### src/rtl/g76_pkg.sv
// Shared widths, the pixel write record and the drain-state encoding for the pixel write queue.
// Pure type definitions: no latency and no backpressure.
package g76_pkg;

    localparam int X_W     = 9;
    localparam int Y_W     = 8;
    localparam int COLOR_W = 8;

    typedef struct packed {
        logic [X_W-1:0]     x;
        logic [Y_W-1:0]     y;
        logic [COLOR_W-1:0] color;
    } pixel_write_t;

    typedef enum logic [1:0] {
        IDLE,
        REQUEST,
        RELEASE
    } queue_state_t;

endpackage

### src/rtl/pixel_fifo.sv
// Generic circular-buffer FIFO of pixel writes; the head entry is readable combinationally.
// Write-to-read latency is one edge. A push into a full FIFO is taken only when a pop lands on the same edge.
module pixel_fifo
    import g76_pkg::*;
#(
    parameter int DEPTH   = 16,
    parameter int COUNT_W = $clog2(DEPTH) + 1
) (
    input  logic               clock,
    input  logic               reset,
    input  logic               push,
    input  pixel_write_t       pushData,
    input  logic               pop,
    output pixel_write_t       popData,
    output logic               full,
    output logic               empty,
    output logic [COUNT_W-1:0] count
);

    localparam int PTR_W = $clog2(DEPTH);

    pixel_write_t     mem [DEPTH];
    logic [PTR_W-1:0] rdPtr;
    logic [PTR_W-1:0] wrPtr;
    logic             doPush;
    logic             doPop;

    assign doPop  = pop && !empty;
    assign doPush = push && (!full || doPop);

    // When full, wrPtr equals rdPtr: the head is read out before this edge overwrites it.
    always_ff @(posedge clock) begin
        if (doPush) begin
            mem[wrPtr] <= pushData;
        end
    end

    always_ff @(posedge clock or posedge reset) begin
        if (reset) begin
            rdPtr <= '0;
            wrPtr <= '0;
            count <= '0;
        end else begin
            if (doPush) begin
                wrPtr <= wrPtr + 1'b1;
            end
            if (doPop) begin
                rdPtr <= rdPtr + 1'b1;
            end
            if (doPush && !doPop) begin
                count <= count + 1'b1;
            end else if (doPop && !doPush) begin
                count <= count - 1'b1;
            end
        end
    end

    assign full    = (count == COUNT_W'(DEPTH));
    assign empty   = (count == '0);
    assign popData = mem[rdPtr];

endmodule

### src/rtl/pixel_write_queue.sv
// Queues MCU pixel writes and replays them over a four-phase request/complete handshake.
// Strobe into an idle empty queue raises the request one edge later; writes to a full queue are dropped.
// PIXEL_QUEUE_DROP_COUNT_EN adds a saturating dropped-write counter.
module pixel_write_queue
    import g76_pkg::*;
#(
    parameter int DEPTH   = 16,
    parameter int COUNT_W = $clog2(DEPTH) + 1
) (
    input  logic               clock,
    input  logic               reset,
    input  logic [X_W-1:0]     inXCoord,
    input  logic [Y_W-1:0]     inYCoord,
    input  logic [COLOR_W-1:0] inData,
    input  logic               inWriteStrobe,
    output logic [X_W-1:0]     memoryXCoord,
    output logic [Y_W-1:0]     memoryYCoord,
    output logic [COLOR_W-1:0] memoryWriteData,
    output logic               memoryWriteRequest,
    input  logic               memoryWriteComplete,
    output logic               queueEmpty,
    output logic               queueFull,
    output logic [COUNT_W-1:0] queueCount,
    output logic               overflow,
    input  logic               overflowClear,
    output logic [15:0]        droppedCount
);

    queue_state_t state;
    pixel_write_t inEntry;
    pixel_write_t headEntry;
    logic         popNow;
    logic         dropNow;

    assign inEntry = '{x: inXCoord, y: inYCoord, color: inData};
    assign popNow  = (state == IDLE) && !queueEmpty;
    assign dropNow = inWriteStrobe && queueFull && !popNow;

    pixel_fifo #(
        .DEPTH   (DEPTH),
        .COUNT_W (COUNT_W)
    ) u_fifo (
        .clock    (clock),
        .reset    (reset),
        .push     (inWriteStrobe),
        .pushData (inEntry),
        .pop      (popNow),
        .popData  (headEntry),
        .full     (queueFull),
        .empty    (queueEmpty),
        .count    (queueCount)
    );

    // Outputs load only on the IDLE pop, so they stay stable for the whole handshake.
    always_ff @(posedge clock or posedge reset) begin
        if (reset) begin
            state              <= IDLE;
            memoryWriteRequest <= 1'b0;
            memoryXCoord       <= '0;
            memoryYCoord       <= '0;
            memoryWriteData    <= '0;
        end else begin
            case (state)
                IDLE: begin
                    if (popNow) begin
                        memoryXCoord       <= headEntry.x;
                        memoryYCoord       <= headEntry.y;
                        memoryWriteData    <= headEntry.color;
                        memoryWriteRequest <= 1'b1;
                        state              <= REQUEST;
                    end
                end
                REQUEST: begin
                    if (memoryWriteComplete) begin
                        memoryWriteRequest <= 1'b0;
                        state              <= RELEASE;
                    end
                end
                RELEASE: begin
                    if (!memoryWriteComplete) begin
                        state <= IDLE;
                    end
                end
                default: begin
                    memoryWriteRequest <= 1'b0;
                    state              <= IDLE;
                end
            endcase
        end
    end

    always_ff @(posedge clock or posedge reset) begin
        if (reset) begin
            overflow <= 1'b0;
        end else if (dropNow) begin
            overflow <= 1'b1;
        end else if (overflowClear) begin
            overflow <= 1'b0;
        end
    end

`ifdef PIXEL_QUEUE_DROP_COUNT_EN
    always_ff @(posedge clock or posedge reset) begin
        if (reset) begin
            droppedCount <= '0;
        end else if (dropNow) begin
            if (droppedCount != 16'hFFFF) begin
                droppedCount <= droppedCount + 1'b1;
            end
        end else if (overflowClear) begin
            droppedCount <= '0;
        end
    end
`else
    assign droppedCount = '0;
`endif

endmodule

### config.mk
export PLATFORM = ihp-sg13g2
export DESIGN_NAME = pixel_write_queue
export DESIGN_NICKNAME = d
export VERILOG_FILES = /design/src/rtl/g76_pkg.sv /design/src/rtl/pixel_fifo.sv /design/src/rtl/pixel_write_queue.sv
export SDC_FILE = /design/constraint.sdc
export NUM_CORES = 1
export LEC_CHECK = 0
export CAP_MARGIN = 20
export CORE_MARGIN = 25
export CORE_UTILIZATION = 55
export CTS_BUF_LIST = sg13g2_buf_8
export DETAILED_ROUTE_END_ITERATION = 10
export DONT_BUFFER_PORTS = 1
export PLACE_DENSITY = 0.72
export SLEW_MARGIN = 25
export SYNTH_ARGS = -nofsm -noshare
export SYNTH_HDL_FRONTEND = slang
export SYNTH_SLANG_ARGS = --single-unit
export TNS_END_PERCENT = 50
### constraint.sdc
create_clock -name clock -period 2.3 [get_ports clock]
set_input_delay 0.345 -clock clock [delete_from_list [all_inputs] [get_ports clock]]
set_output_delay 0.345 -clock clock [all_outputs]
set_load 0.05 [all_outputs]
### ihp-sg13g2_excerpts/config.mk
# Some lines of ihp-sg13g2/config.mk
# The design's config.mk overrides what is set with ?=.
export DONT_USE_CELLS += \
sg13g2_lgcp_1 \
sg13g2_sighold \
sg13g2_slgcp_1 \
sg13g2_dfrbp_2
export IO_PLACER_V ?= Metal2
export IO_PLACER_H ?= Metal3
export CORE_MARGIN ?= 17.5
export PLACE_DENSITY ?= 0.65
export MIN_ROUTING_LAYER    ?= Metal2
export MAX_ROUTING_LAYER    ?= Metal5
### ihp-sg13g2_excerpts/tech.lef
# Some lines of ihp-sg13g2/lef/sg13g2_tech.lef
LAYER Metal2
  TYPE ROUTING ;
  DIRECTION VERTICAL ;
  PITCH 0.48 ;
  WIDTH 0.20 ;
END Metal2
LAYER Metal3
  TYPE ROUTING ;
  DIRECTION HORIZONTAL ;
  PITCH 0.42 ;
  WIDTH 0.20 ;
END Metal3
LAYER Metal4
  TYPE ROUTING ;
  DIRECTION VERTICAL ;
  PITCH 0.48 ;
  WIDTH 0.20 ;
END Metal4
LAYER Metal5
  TYPE ROUTING ;
  DIRECTION HORIZONTAL ;
  PITCH 0.42 ;
  WIDTH 0.20 ;
END Metal5
# Some lines of ihp-sg13g2/lef/sg13g2_stdcell.lef
SITE CoreSite
  CLASS CORE ;
  SIZE 0.48 BY 3.78 ;
END CoreSite
### ihp-sg13g2_excerpts/setRC.tcl
# Some lines of ihp-sg13g2/setRC.tcl
# Resistance in kohm and capacitance in pF, per um of wire. Final timing uses extracted values instead.
set_layer_rc -layer Metal2 -resistance 2.53519E-03 -capacitance 1.69121E-04
set_layer_rc -layer Metal3 -resistance 1.54329E-03 -capacitance 1.82832E-04
set_layer_rc -layer Metal4 -resistance 6.31424E-04 -capacitance 1.66454E-04
set_layer_rc -layer Metal5 -resistance 6.84051E-04 -capacitance 8.57431E-05
set_wire_rc -signal -resistance 2.07259E-03 -capacitance 1.73072E-04
set_wire_rc -clock -resistance 2.48603E-03 -capacitance 1.44812E-04
### ihp-sg13g2_excerpts/cells.lib
/* Parts of the Liberty data used for synthesis and timing (excerpt, values as in the source).
   Cells: for some kinds of gate, the type with the most total area after synthesis of run 1. Some
   cells of the worst setup path after synthesis of run 1 are included. Delay tables are given for
   some arcs of that path, cut to the rows and columns near its slews and loads. Of an arc's
   conditions, only those that set its delay on the path are kept. The other tables are samples, cut
   to their first index points. Everything else is left out. */
/* ihp-sg13g2/lib/sg13g2_stdcell_typ_1p20V_25C.lib */
library (sg13g2_stdcell_typ_1p20V_25C) {
  delay_model : table_lookup;
  capacitive_load_unit (1,pf);
  leakage_power_unit : "1pW";
  time_unit : "1ns";
  voltage_unit : "1V";
  nom_temperature : 25;
  nom_voltage : 1.2;
  operating_conditions (sg13g2_stdcell_typ_1p20V_25C) {
    process : 1;
    temperature : 25;
    voltage : 1.2;
  }
  lu_table_template (TIMING_DELAY_7x7ds1) {
    variable_1 : input_net_transition;
    variable_2 : total_output_net_capacitance;
  }
  power_lut_template (passive_POWER_7x1ds1) {
    variable_1 : input_transition_time;
  }
  cell (sg13g2_and3_1) {
    area : 12.7008;
    pin (X) {
      direction : "output";
      function : "(A*B*C)";
      timing () {
        related_pin : "C";
        timing_sense : positive_unate;
        timing_type : combinational;
        cell_fall (TIMING_DELAY_7x7ds1) {
          index_1 ("0.0186, 0.0966");
          index_2 ("0.001, 0.0234");
          values ( \
            "0.0691248, 0.127808", \
            "0.107598, 0.167" \
          );
        }
      }
    }
    pin (A) {
      direction : "input";
      capacitance : 0.00253572;
    }
    pin (B) {
      direction : "input";
      capacitance : 0.00251441;
    }
    pin (C) {
      direction : "input";
      capacitance : 0.00252248;
    }
  }
  cell (sg13g2_buf_1) {
    area : 7.2576;
    cell_leakage_power : 110.317;
    pin (X) {
      direction : "output";
      function : "A";
    }
    pin (A) {
      direction : "input";
      capacitance : 0.00226339;
    }
  }
  cell (sg13g2_buf_4) {
    area : 14.5152;
    pin (X) {
      direction : "output";
      function : "A";
      timing () {
        related_pin : "A";
        timing_sense : positive_unate;
        timing_type : combinational;
        cell_rise (TIMING_DELAY_7x7ds1) {
          index_1 ("0.0186, 0.0966, 0.174, 0.3294");
          index_2 ("0.001, 0.0936, 0.156");
          values ( \
            "0.0708627, 0.146472, 0.190494", \
            "0.112562, 0.189354, 0.233147", \
            "0.142069, 0.221334, 0.264958", \
            "0.186016, 0.270647, 0.313167" \
          );
        }
      }
    }
    pin (A) {
      direction : "input";
      capacitance : 0.00370215;
    }
  }
  cell (sg13g2_buf_8) {
    area : 23.5872;
    pin (X) {
      direction : "output";
      function : "A";
      timing () {
        related_pin : "A";
        timing_sense : positive_unate;
        timing_type : combinational;
        cell_fall (TIMING_DELAY_7x7ds1) {
          index_1 ("0.0186, 0.0966");
          index_2 ("0.001, 0.1872");
          values ( \
            "0.0630408, 0.128584", \
            "0.100198, 0.166951" \
          );
        }
      }
    }
    pin (A) {
      direction : "input";
      capacitance : 0.00856578;
    }
  }
  cell (sg13g2_dfrbpq_1) {
    area : 48.9888;
    cell_leakage_power : 510.516;
    pin (Q) {
      direction : "output";
      function : "IQ";
      timing () {
        related_pin : "CLK";
        timing_sense : non_unate;
        timing_type : rising_edge;
        cell_rise (TIMING_DELAY_7x7ds1) {
          index_1 ("0.0186, 0.0966");
          index_2 ("0.0234, 0.039, 0.0648, 0.108");
          values ( \
            "0.221556, 0.264872, 0.336742, 0.456284", \
            "0.259702, 0.303134, 0.374646, 0.494267" \
          );
        }
      }
    }
    pin (CLK) {
      direction : "input";
      capacitance : 0.00276968;
      internal_power () {
        rise_power (passive_POWER_7x1ds1) {
          index_1 ("0.0186, 0.0966, 0.174");
          values ( \
            "0.0110468, 0.0106605, 0.0106869" \
          );
        }
      }
    }
    pin (D) {
      direction : "input";
      capacitance : 0.00141962;
    }
    pin (RESET_B) {
      direction : "input";
      capacitance : 0.00508666;
    }
    ff (IQ,IQN) {
      clear : "RESET_B'";
      clocked_on : "CLK";
      next_state : "D";
    }
  }
  cell (sg13g2_mux2_1) {
    area : 18.144;
    cell_leakage_power : 246.339;
    pin (X) {
      direction : "output";
      function : "(!S*A0)+(S*A1)";
      timing () {
        related_pin : "S";
        timing_sense : negative_unate;
        timing_type : combinational;
        when : "(A0 * !A1)";
        cell_fall (TIMING_DELAY_7x7ds1) {
          index_1 ("0.0186, 0.0966");
          index_2 ("0.001, 0.0234");
          values ( \
            "0.138607, 0.204684", \
            "0.171992, 0.237997" \
          );
        }
      }
    }
    pin (A0) {
      direction : "input";
      capacitance : 0.00278055;
    }
    pin (A1) {
      direction : "input";
      capacitance : 0.00288461;
    }
    pin (S) {
      direction : "input";
      capacitance : 0.00505031;
    }
  }
  cell (sg13g2_nor4_1) {
    area : 10.8864;
    pin (Y) {
      direction : "output";
      function : "!(A+B+C+D)";
      timing () {
        related_pin : "C";
        timing_sense : negative_unate;
        timing_type : combinational;
        cell_rise (TIMING_DELAY_7x7ds1) {
          index_1 ("0.0186, 0.0966, 0.174");
          index_2 ("0.001, 0.0234");
          values ( \
            "0.0976314, 0.364548", \
            "0.121566, 0.390387", \
            "0.138547, 0.414868" \
          );
        }
      }
    }
    pin (A) {
      direction : "input";
      capacitance : 0.00298675;
    }
    pin (B) {
      direction : "input";
      capacitance : 0.003003;
    }
    pin (C) {
      direction : "input";
      capacitance : 0.00297233;
    }
    pin (D) {
      direction : "input";
      capacitance : 0.00283259;
    }
  }
  cell (sg13g2_nor4_2) {
    area : 21.7728;
    pin (Y) {
      direction : "output";
      function : "!(A+B+C+D)";
      timing () {
        related_pin : "B";
        timing_sense : negative_unate;
        timing_type : combinational;
        cell_fall (TIMING_DELAY_7x7ds1) {
          index_1 ("0.0186, 0.0966");
          index_2 ("0.001, 0.0468");
          values ( \
            "0.028477, 0.0832335", \
            "0.0602531, 0.130685" \
          );
        }
      }
    }
    pin (A) {
      direction : "input";
      capacitance : 0.00575888;
    }
    pin (B) {
      direction : "input";
      capacitance : 0.00571716;
    }
    pin (C) {
      direction : "input";
      capacitance : 0.00567206;
    }
    pin (D) {
      direction : "input";
      capacitance : 0.00553397;
    }
  }
}
[Word level (Yosys, flattened, before mapping)]
Memories as Yosys holds them, arrays and structs flattened. A register that Yosys moved wholly into a read port is not among the register bits.
Index checks and enable logic that the tools add are counted.
Storage, ports and cells
  logic and storage cells: 51
  flip-flop bits (word level): 17
  memories kept: 1
  memory bits (writable): 400
  output and inout bits: 50
  input bits: 30
Memories
  u_fifo.mem: words 16, width 25, read ports 1, clocked after memory_dff 1, wr ports 1, RTL line pixel_fifo.sv:22  | pixel_write_t mem [DEPTH];
Operators by class
  bitwise operators: 1
  reduce and logical (&&, ||, !) cells: 20
  muxes and demuxes: 13
  equality and inequality tests: 6
  $add $sub $neg: 4
Operators with widths (number)
  two-way mux 5 bit: 2
  adder 4 x 1 -> 4 bit (second input constant): 2
  logical AND 1 bit: 7
  two-way mux 1 bit: 6
  two-way mux 2 bit: 3
  inequality test 2 bit (second input constant): 3
  case mux 2 bit (3 select lines): 1
  AND reduction 3 bit: 2
  adder 5 x 1 -> 5 bit (second input constant): 1
  == test 5 bit (second input constant): 1
  zero test 1 bit: 5
  zero test 5 bit: 1
  subtractor 5 x 1 -> 5 bit (second input constant): 1
  nonzero test 2 bit: 2
  case mux 1 bit (3 select lines): 1
  == test 2 x 1 -> 1 bit (second input constant): 1
  == test 2 bit (second input constant): 1
  zero test 2 bit: 1
  AND reduction 2 bit: 1
  logical OR 1 bit: 1
  NOT 1 bit: 1

[Logic depth before layout (Yosys ltp)]
Gate-level depths: netlist of run 1.
  depth after elaboration: 10
  gate-level depth with buffers: 9

[Hierarchy]
A second synthesis of run 1 with hierarchy kept.
Second synthesis, totals
  cell total of the unflattened synthesis: 1331
  area, all modules: 38100.5 um2
By module, submodules not included
  pixel_fifo: times used 1, cells an instance 1243, area an instance 35850.7 um2, seq. area each 20232.4 um2
  pixel_write_queue: times used 1, cells an instance 88, area an instance 2249.9 um2, seq. area each 1420.7 um2

[Least setup slack after synthesis of run 1]
OpenSTA, ideal clock, no wires.
  kind: register to register
  start: reg u_fifo.count[1]
  end: mem u_fifo.mem[2][0] (netlist bit)
  arrival time: 1.299 ns
  clock period less this slack: 1.421 ns
  path buffers: 4
  setup slack: 0.879 ns
  stages on the path, launching flop included: 9
  path through: dfrbpq_1 -> buf_4 -> nor4_2 -> and3_1 -> buf_8 -> nor4_1 -> buf_4 -> buf_4 -> mux2_1
Between the ends
  cells in the longest elaborated chain, start to end: 8
  elaborated cells between the ends (all ways): 10
  those cells by class: 1 x eq/ne; 2 x mux; 7 x reduce/logical
Ends and longest elaborated chain
  from (decl): RTL line pixel_fifo.sv:17  | output logic [COUNT_W-1:0] count
  from (signal assigned): RTL line pixel_fifo.sv:51  | count <= count + 1'b1;
  from (signal assigned): RTL line pixel_fifo.sv:53  | count <= count - 1'b1;
  zero test 5 bit: RTL line pixel_fifo.sv:59  | assign empty = (count == '0);
  zero test 1 bit: RTL line pixel_fifo.sv:28, pixel_write_queue.sv:36
  logical AND 1 bit: RTL line pixel_write_queue.sv:36  | assign popNow = (state == IDLE) && !queueEmpty;
  logical AND 1 bit: RTL line pixel_fifo.sv:28  | assign doPop = pop && !empty;
  logical OR 1 bit *: RTL line pixel_fifo.sv:29  | assign doPush = push && (!full || doPop);
  logical AND 1 bit *: RTL line pixel_fifo.sv:29
  two-way mux 1 bit *: RTL line pixel_fifo.sv:33  | if (doPush) begin
  two-way mux 1 bit (implied by the code) *: RTL line pixel_fifo.sv:34  | mem[wrPtr] <= pushData;
  to (decl): RTL line pixel_fifo.sv:22
Mark *: on every way between the ends. The rest lies on a longest branch, timed or not.

[Worst setup path after layout of run 1]
  start: reg u_fifo.count[4]
  end: reg memoryYCoord[6]
Between the ends
  cells in the longest elaborated chain, start to end: 4
Ends and longest elaborated chain
  zero test 5 bit: RTL line pixel_fifo.sv:59
  zero test 1 bit: RTL line pixel_write_queue.sv:36
  logical AND 1 bit: RTL line pixel_write_queue.sv:36
  AND reduction 2 bit (no source line)
  to (signal assigned): RTL line pixel_write_queue.sv:67  | memoryYCoord <= headEntry.y;
  to (decl): RTL line pixel_write_queue.sv:17  | output logic [Y_W-1:0] memoryYCoord,
No other way between the ends.
A chain may end at the register's enable or synchronous reset.

[The excerpt's cells in the synthesized netlist of run 1]
Instances and area
  dfrbpq_1: number 442, total area 21653.0 um2
  mux2_1: number 481, total area 8727.3 um2
  buf_1: number 97, total area 704.0 um2
  buf_8: number 23, total area 542.5 um2
  buf_4: number 35, total area 508.0 um2
  nor4_1: number 4, total area 43.5 um2
  nor4_2: number 1, total area 21.8 um2
  and3_1: number 1, total area 12.7 um2
  other types (22): number 210, total area 5111.2 um2
  total: number 1294, total area 37324.0 um2

[Cell delays on the worst setup path before layout of run 1]
OpenSTA, ideal clock, no wires.
Start of the path
  kind: register to register
  launch clock arrival: 0.0000 ns
Arc by arc
  dfrbpq_1: timing arc CLK to Q, edge in and out rise to rise, input slew 0.0000 ns, fanout 2, load capacitance 0.0539 pF, arc delay 0.2972 ns, output arrival 0.2972 ns
  buf_4: timing arc A to X, edge in and out rise to rise, input slew 0.2252 ns, fanout 6, load capacitance 0.0236 pF, arc delay 0.1763 ns, output arrival 0.4735 ns
  nor4_2: timing arc B to Y, edge in and out rise to fall, input slew 0.0494 ns, fanout 6, load capacitance 0.0167 pF, arc delay 0.0619 ns, output arrival 0.5354 ns
  and3_1: timing arc C to X, edge in and out fall to fall, input slew 0.0484 ns, fanout 1, load capacitance 0.0084 pF, arc delay 0.1034 ns, output arrival 0.6387 ns
  buf_8: timing arc A to X, edge in and out fall to fall, input slew 0.0386 ns, fanout 9, load capacitance 0.0273 pF, arc delay 0.0819 ns, output arrival 0.7206 ns
  nor4_1: timing arc C to Y, edge in and out fall to rise, input slew 0.0264 ns, fanout 1, load capacitance 0.0039 pF, arc delay 0.1341 ns, output arrival 0.8547 ns
  buf_4: timing arc A to X, edge in and out rise to rise, input slew 0.1308 ns, fanout 7, load capacitance 0.0332 pF, arc delay 0.1527 ns, output arrival 1.0074 ns
  buf_4: timing arc A to X, edge in and out rise to rise, input slew 0.0537 ns, fanout 10, load capacitance 0.0510 pF, arc delay 0.1307 ns, output arrival 1.1382 ns
  mux2_1: timing arc S to X, edge in and out rise to fall, input slew 0.0674 ns, fanout 1, load capacitance 0.0014 pF, arc delay 0.1608 ns, output arrival 1.2989 ns
At the end point
  arrival time: 1.2989 ns
  required time: 2.1777 ns
  setup slack: 0.8788 ns

==> flow_summary.yaml, run 1 <==
timing:
  slew_headroom_pct: 69.9
  timing.hold.ws_ns: 0.129
  fmax_mhz: 534
  rsz0062_at_grt: "no"
  finalCriticalPeriod_ns: 1.87
  period_share_pct: 81.4
  slew_violations: 0
  finalHoldViolCount: 0
  skew_ns: 0.0112
  tns_ns: 0
  fin_ws_ns: 0.429
  setup-violations-final: 0
  max_slew.worst_pin.slew_ns: 0.754
  drv_fanout: 0
synthesis:
  ys.flop_type: "dfrbpq_1"
  synth_compound_area_share_pct: 0.272
  yosys.area.top_type: "dfrbpq_1"
  netlist.area_leader.share_pct: 58.0
  synth.most_common_cell: "mux2_1"
  synth_comb_area_leader: "multiplexers"
  synthDistinctLibCells: 30
  synthMuxAreaShare_pct: 34.3
  synth_seq_area_share_pct: 58.0
  ys_seq_elements: 442
  post_synth_and_or_nand_nor_area_fraction_pct: 1.51
  syn_avg_cell_area_um2: 28.8
  yosysWarnings: 1
  yosys-top-cells-count: "mux2_1 (481), dfrbpq_1 (442), mux4_1 (107), buf_1 (97), buf_4 (35)"
  synth-xor-area-share_pct: 0.506
  synthTopCellsByArea: "dfrbpq_1 (58%), mux2_1 (23%), mux4_1 (11%)"
  mappedNetlistArea_um2: 37300
  synthCells: 1294
global_routing:
  grt_overflow: 0
  grt_pass1_wl_um: 92100
  grtUsageTotal_pct: 8.15
  grt_pass1_vias: 11800
  grt_max_degree: 17
  antenna_found_initial: 0
setup_path:
  r2r_cells: 4
  arrival_ns: 2.06
  cp-end-kind: "flop"
  critical_path_buf_inv_count: 2
  crit_path_max_fanout: 8
  r2r-start: "u_fifo.count[4]"
  r2r_end: "memoryYCoord[6]"
  cp_slowest_stage_delay_ns: 0.61
  rrSetupSlack_ns: 0.43
  crit_start: "u_fifo.count[4]"
  setup.worst_path.start_class: "flop"
  critical_path_class: "reg2reg"
  critical_path.slowest_cell: "a21oi_1"
  cp_cell_sequence: "inv_1 -> a21oi_1 -> buf_1 -> mux2_1"
  critical-path-top-delay-family: "compound AO/OA/AOI/OAI gates"
  cp.required_ns: 2.49
die:
  start_util_pct: 55.9
  ios: 80
  core_area_um2: 66700
  die_area_um2: 96400
  taps: 0
  die_y_um: 311
  fp-row-count: 68
  die_x_um: 311
detailed_routing:
  metal4WireLength_um: 358
  antenna_left: 0
  wl_um: 60600
  drtIter0Drc: 473
  post-route-drc-count: 0
  dr.pass1.iters: 4
  wl_per_cell_um: 34.9
  vias: 10600
  vias_per_cell: 6.07
  wl_metal3_um: 27100
  drt-metal2-wl_um: 33100
cts:
  cts.sinks: 442
  post_cts_resized: 0
  cts_tree: "built"
  clkLatencyLatePin_ns: 0.32
  cts_max_level: 3
  clkTransAtPathRegs_ns: 0.03
  clockBufferDepth: 3
  cts_setup_buffers: 0
  cts-root-buf: "buf_8"
  cts_buffers: 65
  cts_hold_buf: 0
final_layout:
  nets: 1769
  syn_to_final_growth_pct: 9.76
  diodes: 0
  final_cell_area_um2: 41000
  drive_gt1_share_pct: 5.93
  finalNonFillerCells: 1738
placed_design:
  dpl.hpwl_um: 43800
  dp_cells: 1672
  placedInstanceArea_um2: 39400
  place_congestion: 0.478
  dp_slack_ns: 0.382
  port_buffers: 0
run_status:
  outcome: "completed"
worst_hold_path:
  min_path_cells: 2
  hold_start: "memoryWriteComplete"
  min_path_type: "in2reg"
  hold_end: "state[1]"
pwr:
  peakVddDrop_uv: 7700
  p_leak_nw: 1890
  power_density_nw_per_um2: 719
job:
  drv_cap: 0
==> stage by stage <==
step | power [mW] | util (%)
finish | 29.5 | 61.4
CTS | 29.6 | 61.4
detailed placement | 25.7 | 59.1
global placement | 25.5 | 59.1
floorplan | 24.0 | -
global route | 30.7 | 61.4
==> flip-flops by register name, indices dropped and copies added, names as in the netlist <==
signal / cells
overflow: 1
u_fifo.mem: 400
memoryXCoord: 9
memoryWriteData: 8
state: 2
u_fifo.count: 5
u_fifo.rdPtr: 4
u_fifo.wrPtr: 4
memoryYCoord: 8
memoryWriteRequest: 1
==> final cells by class <==
class / instances / area, um^2
tie cells: 416 / 3020
clock inverters: 1 / 18.1
repair buffers: 133 / 1040
inverters: 8 / 43.5
fillers: 3022 / 25800
clock buffers: 65 / 1530
flip-flops and latches: 442 / 21700
multi-input cells: 673 / 13700
==> worst reg2reg max path, delay by kind of cell (launching register included) <==
family	cells	stage delay, ns
AOI/OAI and AO/OA	1	0.61
buffers and inverters	2	0.54
DFF	1	0.39
muxes	1	0.21
==> layer usage <==
metal	up-vias	part of all wire, %	track usage, %
Metal1	5627	-	-
Metal2	4868	55	20.0
Metal3	58	45	13.2
Metal4	0	0.59	0.0524
Metal5	-	0	0
==> where the power goes <==
| part | switching [mW] | internal, mW |
|---|---|---|
| Clock | 1.85 | 2.09 |
| Sequential | 1.72 | 15.6 |
| Combinational | 2.91 | 5.35 |
| Total | 6.48 | 23.0 |
==> layout by cell type, fill, tap and decap left out, drive strengths merged, types with 2 or more instances in the layout <==
master,count
inv,9
nand4,3
tielo,16
mux4,107
mux2,481
nor4,5
xnor2,10
a21o,3
a21oi,4
xor2,3
nor3,11
dfrbpq,442
nand2,8
nand3,12
nor2,11
tiehi,400
nand2b,3
o21ai,3
and2,2
nor2b,3
buf,198
==> how the worst max path moves through the flow <==
stage                                    end  slack (ns)  depth (start not counted)
after CTS                 memoryWriteData[7]        0.36                          4
after global routing      memoryWriteData[7]        0.25                          4
final                        memoryYCoord[6]        0.43                          4
after floorplan             u_fifo.mem[2][0]        0.88                          8
after global placement       memoryYCoord[1]        0.41                          4
after detailed placement     memoryYCoord[1]        0.38                          4
==> cell families after synthesis <==
kind of cell / count (synthesis)
buffers and inverters: 177
multiplexers: 588
AO/OA/AOI/OAI: 10
other: 2
flip-flops: 442
XOR/XNOR: 13
AND/OR/NAND/NOR: 62
(Power assumes the default switching activity.)
==> run 2, diff against run 1 <==
==> constraint.sdc (replaced) <==
create_clock -name clock -period 1.9 [get_ports clock]
set_input_delay 0.285 -clock clock [delete_from_list [all_inputs] [get_ports clock]]
set_output_delay 0.285 -clock clock [all_outputs]
set_load 0.05 [all_outputs]
==> flow_summary.yaml, run 2 (synthesis results as in run 1) <==
cts:
  cts-root-buf: "buf_8"
  cts_buffers: 65
  post_cts_resized: 0
  cts.sinks: 442
  cts_hold_buf: 0
  cts_max_level: 3
  clockBufferDepth: 3
  cts_setup_buffers: 0
  cts_tree: "built"
  clkLatencyLatePin_ns: 0.32
  clkTransAtPathRegs_ns: 0.03
die:
  start_util_pct: 55.9
  taps: 0
  ios: 80
  fp-row-count: 68
  die_y_um: 311
  die_area_um2: 96400
  die_x_um: 311
  core_area_um2: 66700
global_routing:
  antenna_found_initial: 0
  grt_pass1_wl_um: 92300
  grtUsageTotal_pct: 8.21
  grt_pass1_vias: 11900
  grt_max_degree: 17
  grt_overflow: 0
pwr:
  peakVddDrop_uv: 22600
  p_leak_nw: 1890
  clockPowerShare_pct: 13.3
  power_frac_seq_pct: 58.3
  switching_power_mw: 7.88
  internal_power_mw: 27.9
  comb_power_share_pct: 28.3
  switching_share_pct: 22.0
  power_density_nw_per_um2: 869
detailed_routing:
  vias_per_cell: 6.11
  vias: 10700
  wl_um: 61500
  metal4WireLength_um: 529
  drt-metal2-wl_um: 32900
  drtIter0Drc: 417
  dr.pass1.iters: 4
  wl_per_cell_um: 35.1
  post-route-drc-count: 0
  wl_metal3_um: 28000
  antenna_left: 0
timing:
  tns_ns: 0
  finalHoldViolCount: 0
  max_slew.worst_pin.slew_ns: 0.541
  slew_violations: 0
  drv_fanout: 0
  slew_headroom_pct: 78.4
  period_share_pct: 92.7
  fmax_mhz: 568
  skew_ns: 0.00830
  finalCriticalPeriod_ns: 1.76
  rsz0062_at_grt: "no"
  setup-violations-final: 0
  timing.hold.ws_ns: 0.0681
final_layout:
  drive_gt1_share_pct: 7.43
  syn_to_final_growth_pct: 10.4
  largest_reg_flops: 400
  regMostFlops: "u_fifo.mem"
  final_common_cell: "mux2_1"
  final_cell_mix: "mux2_1 (481), dfrbpq_1 (442), tiehi (400)"
  final_util_pct: 61.7
  diodes: 0
  top_regs: "u_fifo.mem: 400 flops, memoryXCoord: 9 flops"
  nets: 1781
worst_hold_path:
  min_path_type: "in2reg"
setup_path:
  setup.worst_path.start_class: "flop"
  crit_path_max_fanout: 8
  cp.required_ns: 2.09
  arrival_ns: 1.96
  critical_path_class: "reg2reg"
  cp-end-kind: "flop"
placed_design:
  place_congestion: 0.478
  port_buffers: 0
  dpl.hpwl_um: 44700
run_status:
  outcome: "completed"
job:
  drv_cap: 0
-- run 2: cell types whose count changed in the layout (fill, tap and decap cells not counted), sizes merged --
cell  previous run  this run
buf            198       210
-- run 2: through the flow --
step	worst slack, ns	instances	cell area, um^2	power (mW)
after floorplan	0.479	1708	40300	29.0
after global placement	0.162	1684	39600	31.0
after detailed placement	0.167	1684	39600	31.2
after CTS	0.151	1750	41200	36.0
after global routing	0.0308	1750	41200	37.3
final	0.139	1750	41200	35.8
-- run 2: routing by layer --
metal   GRT usage, %  part of all wire, %  up-vias
Metal4        0.0131                 0.86        7
Metal5             0                0.088        -
Metal2          19.7                   53     4941
Metal3          13.7                   46       84
Metal1             -                    -     5661
-- run 2: cell type report --
cell class / count / area [um^2]
inverter: 8 / 43.5
multi-input combinational: 673 / 13700
tie: 416 / 3020
timing repair buffer: 145 / 1270
clock buffer: 65 / 1530
fill: 2992 / 25600
sequential: 442 / 21700
clock inverter: 1 / 18.1
-- run 2: final timing paths --
path / endpoint / startpoint / cells past startpoint / slack (ns)
setup / recovery: u_fifo.mem[4][1] / u_fifo.count[0] / 6 / 0.14
hold / removal: state[1] / memoryWriteComplete / 2 / 0.07
setup reg to reg: u_fifo.mem[4][1] / u_fifo.count[0] / 6 / 0.14
hold reg to reg: u_fifo.mem[4][4] / u_fifo.mem[4][4] / 1 / 0.32
max in group asynchronous: memoryWriteData[3] / reset / 2 / 1.10
min in group asynchronous: overflow / reset / 1 / 0.48
-- run 2: critical path, cell delays in order, from the launching register on --
cell	delay, ns
dfrbpq_1	0.18
nor4_2	0.24
nand3_1	0.34
nand3_1	0.09
buf_1	0.26
buf_1	0.31
mux2_1	0.22
-- run 2: power by group through the flow --
stage | logic (mW) | clock network [mW] | registers, mW
2_1_floorplan | 8.71 | 0 | 20.3
3_3_place_gp | 10.0 | 0 | 21.0
3_5_place_dp | 10.1 | 0 | 21.1
4_1_cts | 10.2 | 4.82 | 21.0
5_1_grt | 10.9 | 5.16 | 21.3
6_report | 10.1 | 4.77 | 20.9
==> run 3, diff against run 2 <==
--- a/config.mk
+++ b/config.mk
@@ -7,11 +7,11 @@
 export LEC_CHECK = 0
 export CAP_MARGIN = 20
 export CORE_MARGIN = 25
-export CORE_UTILIZATION = 55
+export CORE_UTILIZATION = 40
 export CTS_BUF_LIST = sg13g2_buf_8
 export DETAILED_ROUTE_END_ITERATION = 10
 export DONT_BUFFER_PORTS = 1
-export PLACE_DENSITY = 0.72
+export PLACE_DENSITY = 0.54
 export SLEW_MARGIN = 25
 export SYNTH_ARGS = -nofsm -noshare
 export SYNTH_HDL_FRONTEND = slang
==> flow_summary.yaml, run 3 (synthesis results as in run 1) <==
die:
  fp-row-count: 80
  core_area_um2: 92200
  die_x_um: 355
  ios: 80
  die_area_um2: 126000
  die_y_um: 355
  start_util_pct: 40.5
  taps: 0
detailed_routing:
  vias: 10600
  drtIter0Drc: 319
  antenna_left: 0
  wl_um: 65500
  dr.pass1.iters: 4
  vias_per_cell: 6.06
  post-route-drc-count: 0
  wl_per_cell_um: 37.5
pwr:
  power_mw: 35.9
  power_density_nw_per_um2: 870
  p_leak_nw: 3450
  peakVddDrop_uv: 11100
final_layout:
  nets: 1780
  largest_reg_flops: 400
  drive_gt1_share_pct: 8.06
  regMostFlops: "u_fifo.mem"
  syn_to_final_growth_pct: 10.6
  diodes: 0
  num-fill-cells: 5073
  finalNonFillerCells: 1749
  final_cell_mix: "mux2_1 (481), dfrbpq_1 (442), tiehi (400)"
  final_util_pct: 44.8
  top_regs: "u_fifo.mem: 400 flops, memoryXCoord: 9 flops"
  final_common_cell: "mux2_1"
  final_cell_area_um2: 41300
global_routing:
  grt_pass1_wl_um: 97200
  grt_overflow: 0
  antenna_found_initial: 0
  grtUsageTotal_pct: 6.78
  grt_pass1_vias: 12000
  grt_max_degree: 17
timing:
  slew_violations: 0
  drv_fanout: 0
  rsz0062_at_grt: "no"
  timing.hold.ws_ns: 0.0570
  fmax_mhz: 566
  setup-violations-final: 0
  max_slew.worst_pin.slew_ns: 0.683
  fin_ws_ns: 0.135
  finalCriticalPeriod_ns: 1.77
  period_share_pct: 92.9
  tns_ns: 0
  skew_ns: 0.0104
  slew_headroom_pct: 72.8
  finalHoldViolCount: 0
cts:
  cts_setup_buffers: 0
  cts_max_level: 3
  clkLatencyLatePin_ns: 0.33
  cts-root-buf: "buf_8"
  clkTransAtPathRegs_ns: 0.04
  cts_hold_buf: 0
  cts_buffers: 65
  cts.sinks: 442
  cts_tree: "built"
  post_cts_resized: 0
  clockBufferDepth: 3
job:
  drv_cap: 0
setup_path:
  crit_path_max_fanout: 8
  cp_slowest_stage_delay_ns: 0.32
  critical_path.slowest_cell: "nor3_1"
  setup.worst_path.start_class: "flop"
  cp_cell_sequence: "or2_1 -> and3_1 -> buf_1 -> nor3_1 -> buf_2 -> buf_1 -> mux2_1"
  cp_common_cell: "buf_1"
  cp-end-kind: "flop"
  cp.required_ns: 2.11
  critical_path_class: "reg2reg"
  arrival_ns: 1.98
placed_design:
  dpl.hpwl_um: 47500
  place_congestion: 0.485
  dp_cells: 1683
  placedInstanceArea_um2: 39700
  port_buffers: 0
  dp_slack_ns: 0.179
run_status:
  outcome: "completed"
worst_hold_path:
  min_path_type: "in2reg"
-- run 3: cell count changes in the layout (fill, tap and decap cells not counted), sizes merged --
| cell | delta |
|---|---|
| buf | -1 |
-- run 3: power by group --
group	internal, mW	switching, mW	total [mW]
Combinational	6.64	3.60	10.2
Sequential	18.8	2.03	20.9
Clock	2.53	2.31	4.84
Total	28.0	7.94	35.9
-- run 3: routing by layer --
layer   wire [um]  share of wire (%)  vias to the layer above  track usage, %
Metal5          0                  0                        -               0
Metal1          -                  -                     5656               -
Metal2      34000                 52                     4909            15.5
Metal4        225               0.34                        0          0.0565
Metal3      31400                 48                       37            11.9
-- run 3: critical path: cells and delay by family, from the launching register on --
family,cells,cell delay [ns]
buffers and inverters,3,0.56
flip-flops,1,0.24
multiplexers,1,0.20
AND/OR/NAND/NOR,3,0.65
-- run 3: final cells by class --
class | count | area (um^2) | area share, %
inverter | 8 | 43.5 | 0.105
clock buffer | 65 | 1530 | 3.71
multi-input combinational | 673 | 13700 | 33.1
tie | 416 | 3020 | 7.31
sequential | 442 | 21700 | 52.4
clock inverter | 1 | 18.1 | 0.0439
timing repair buffer | 144 | 1360 | 3.30
-- run 3: worst paths after layout --
path / start / endpoint / slack [ns] / cells after the start
worst max-delay path: state[0] / u_fifo.mem[15][22] / 0.13 / 7
worst min-delay path: memoryWriteComplete / state[1] / 0.06 / 2
worst max register to register: state[0] / u_fifo.mem[15][22] / 0.13 / 7
worst min register to register: u_fifo.mem[8][13] / u_fifo.mem[8][13] / 0.32 / 1
max in group asynchronous: reset / memoryYCoord[1] / 1.12 / 3
min in group asynchronous: reset / memoryXCoord[3] / 0.38 / 1
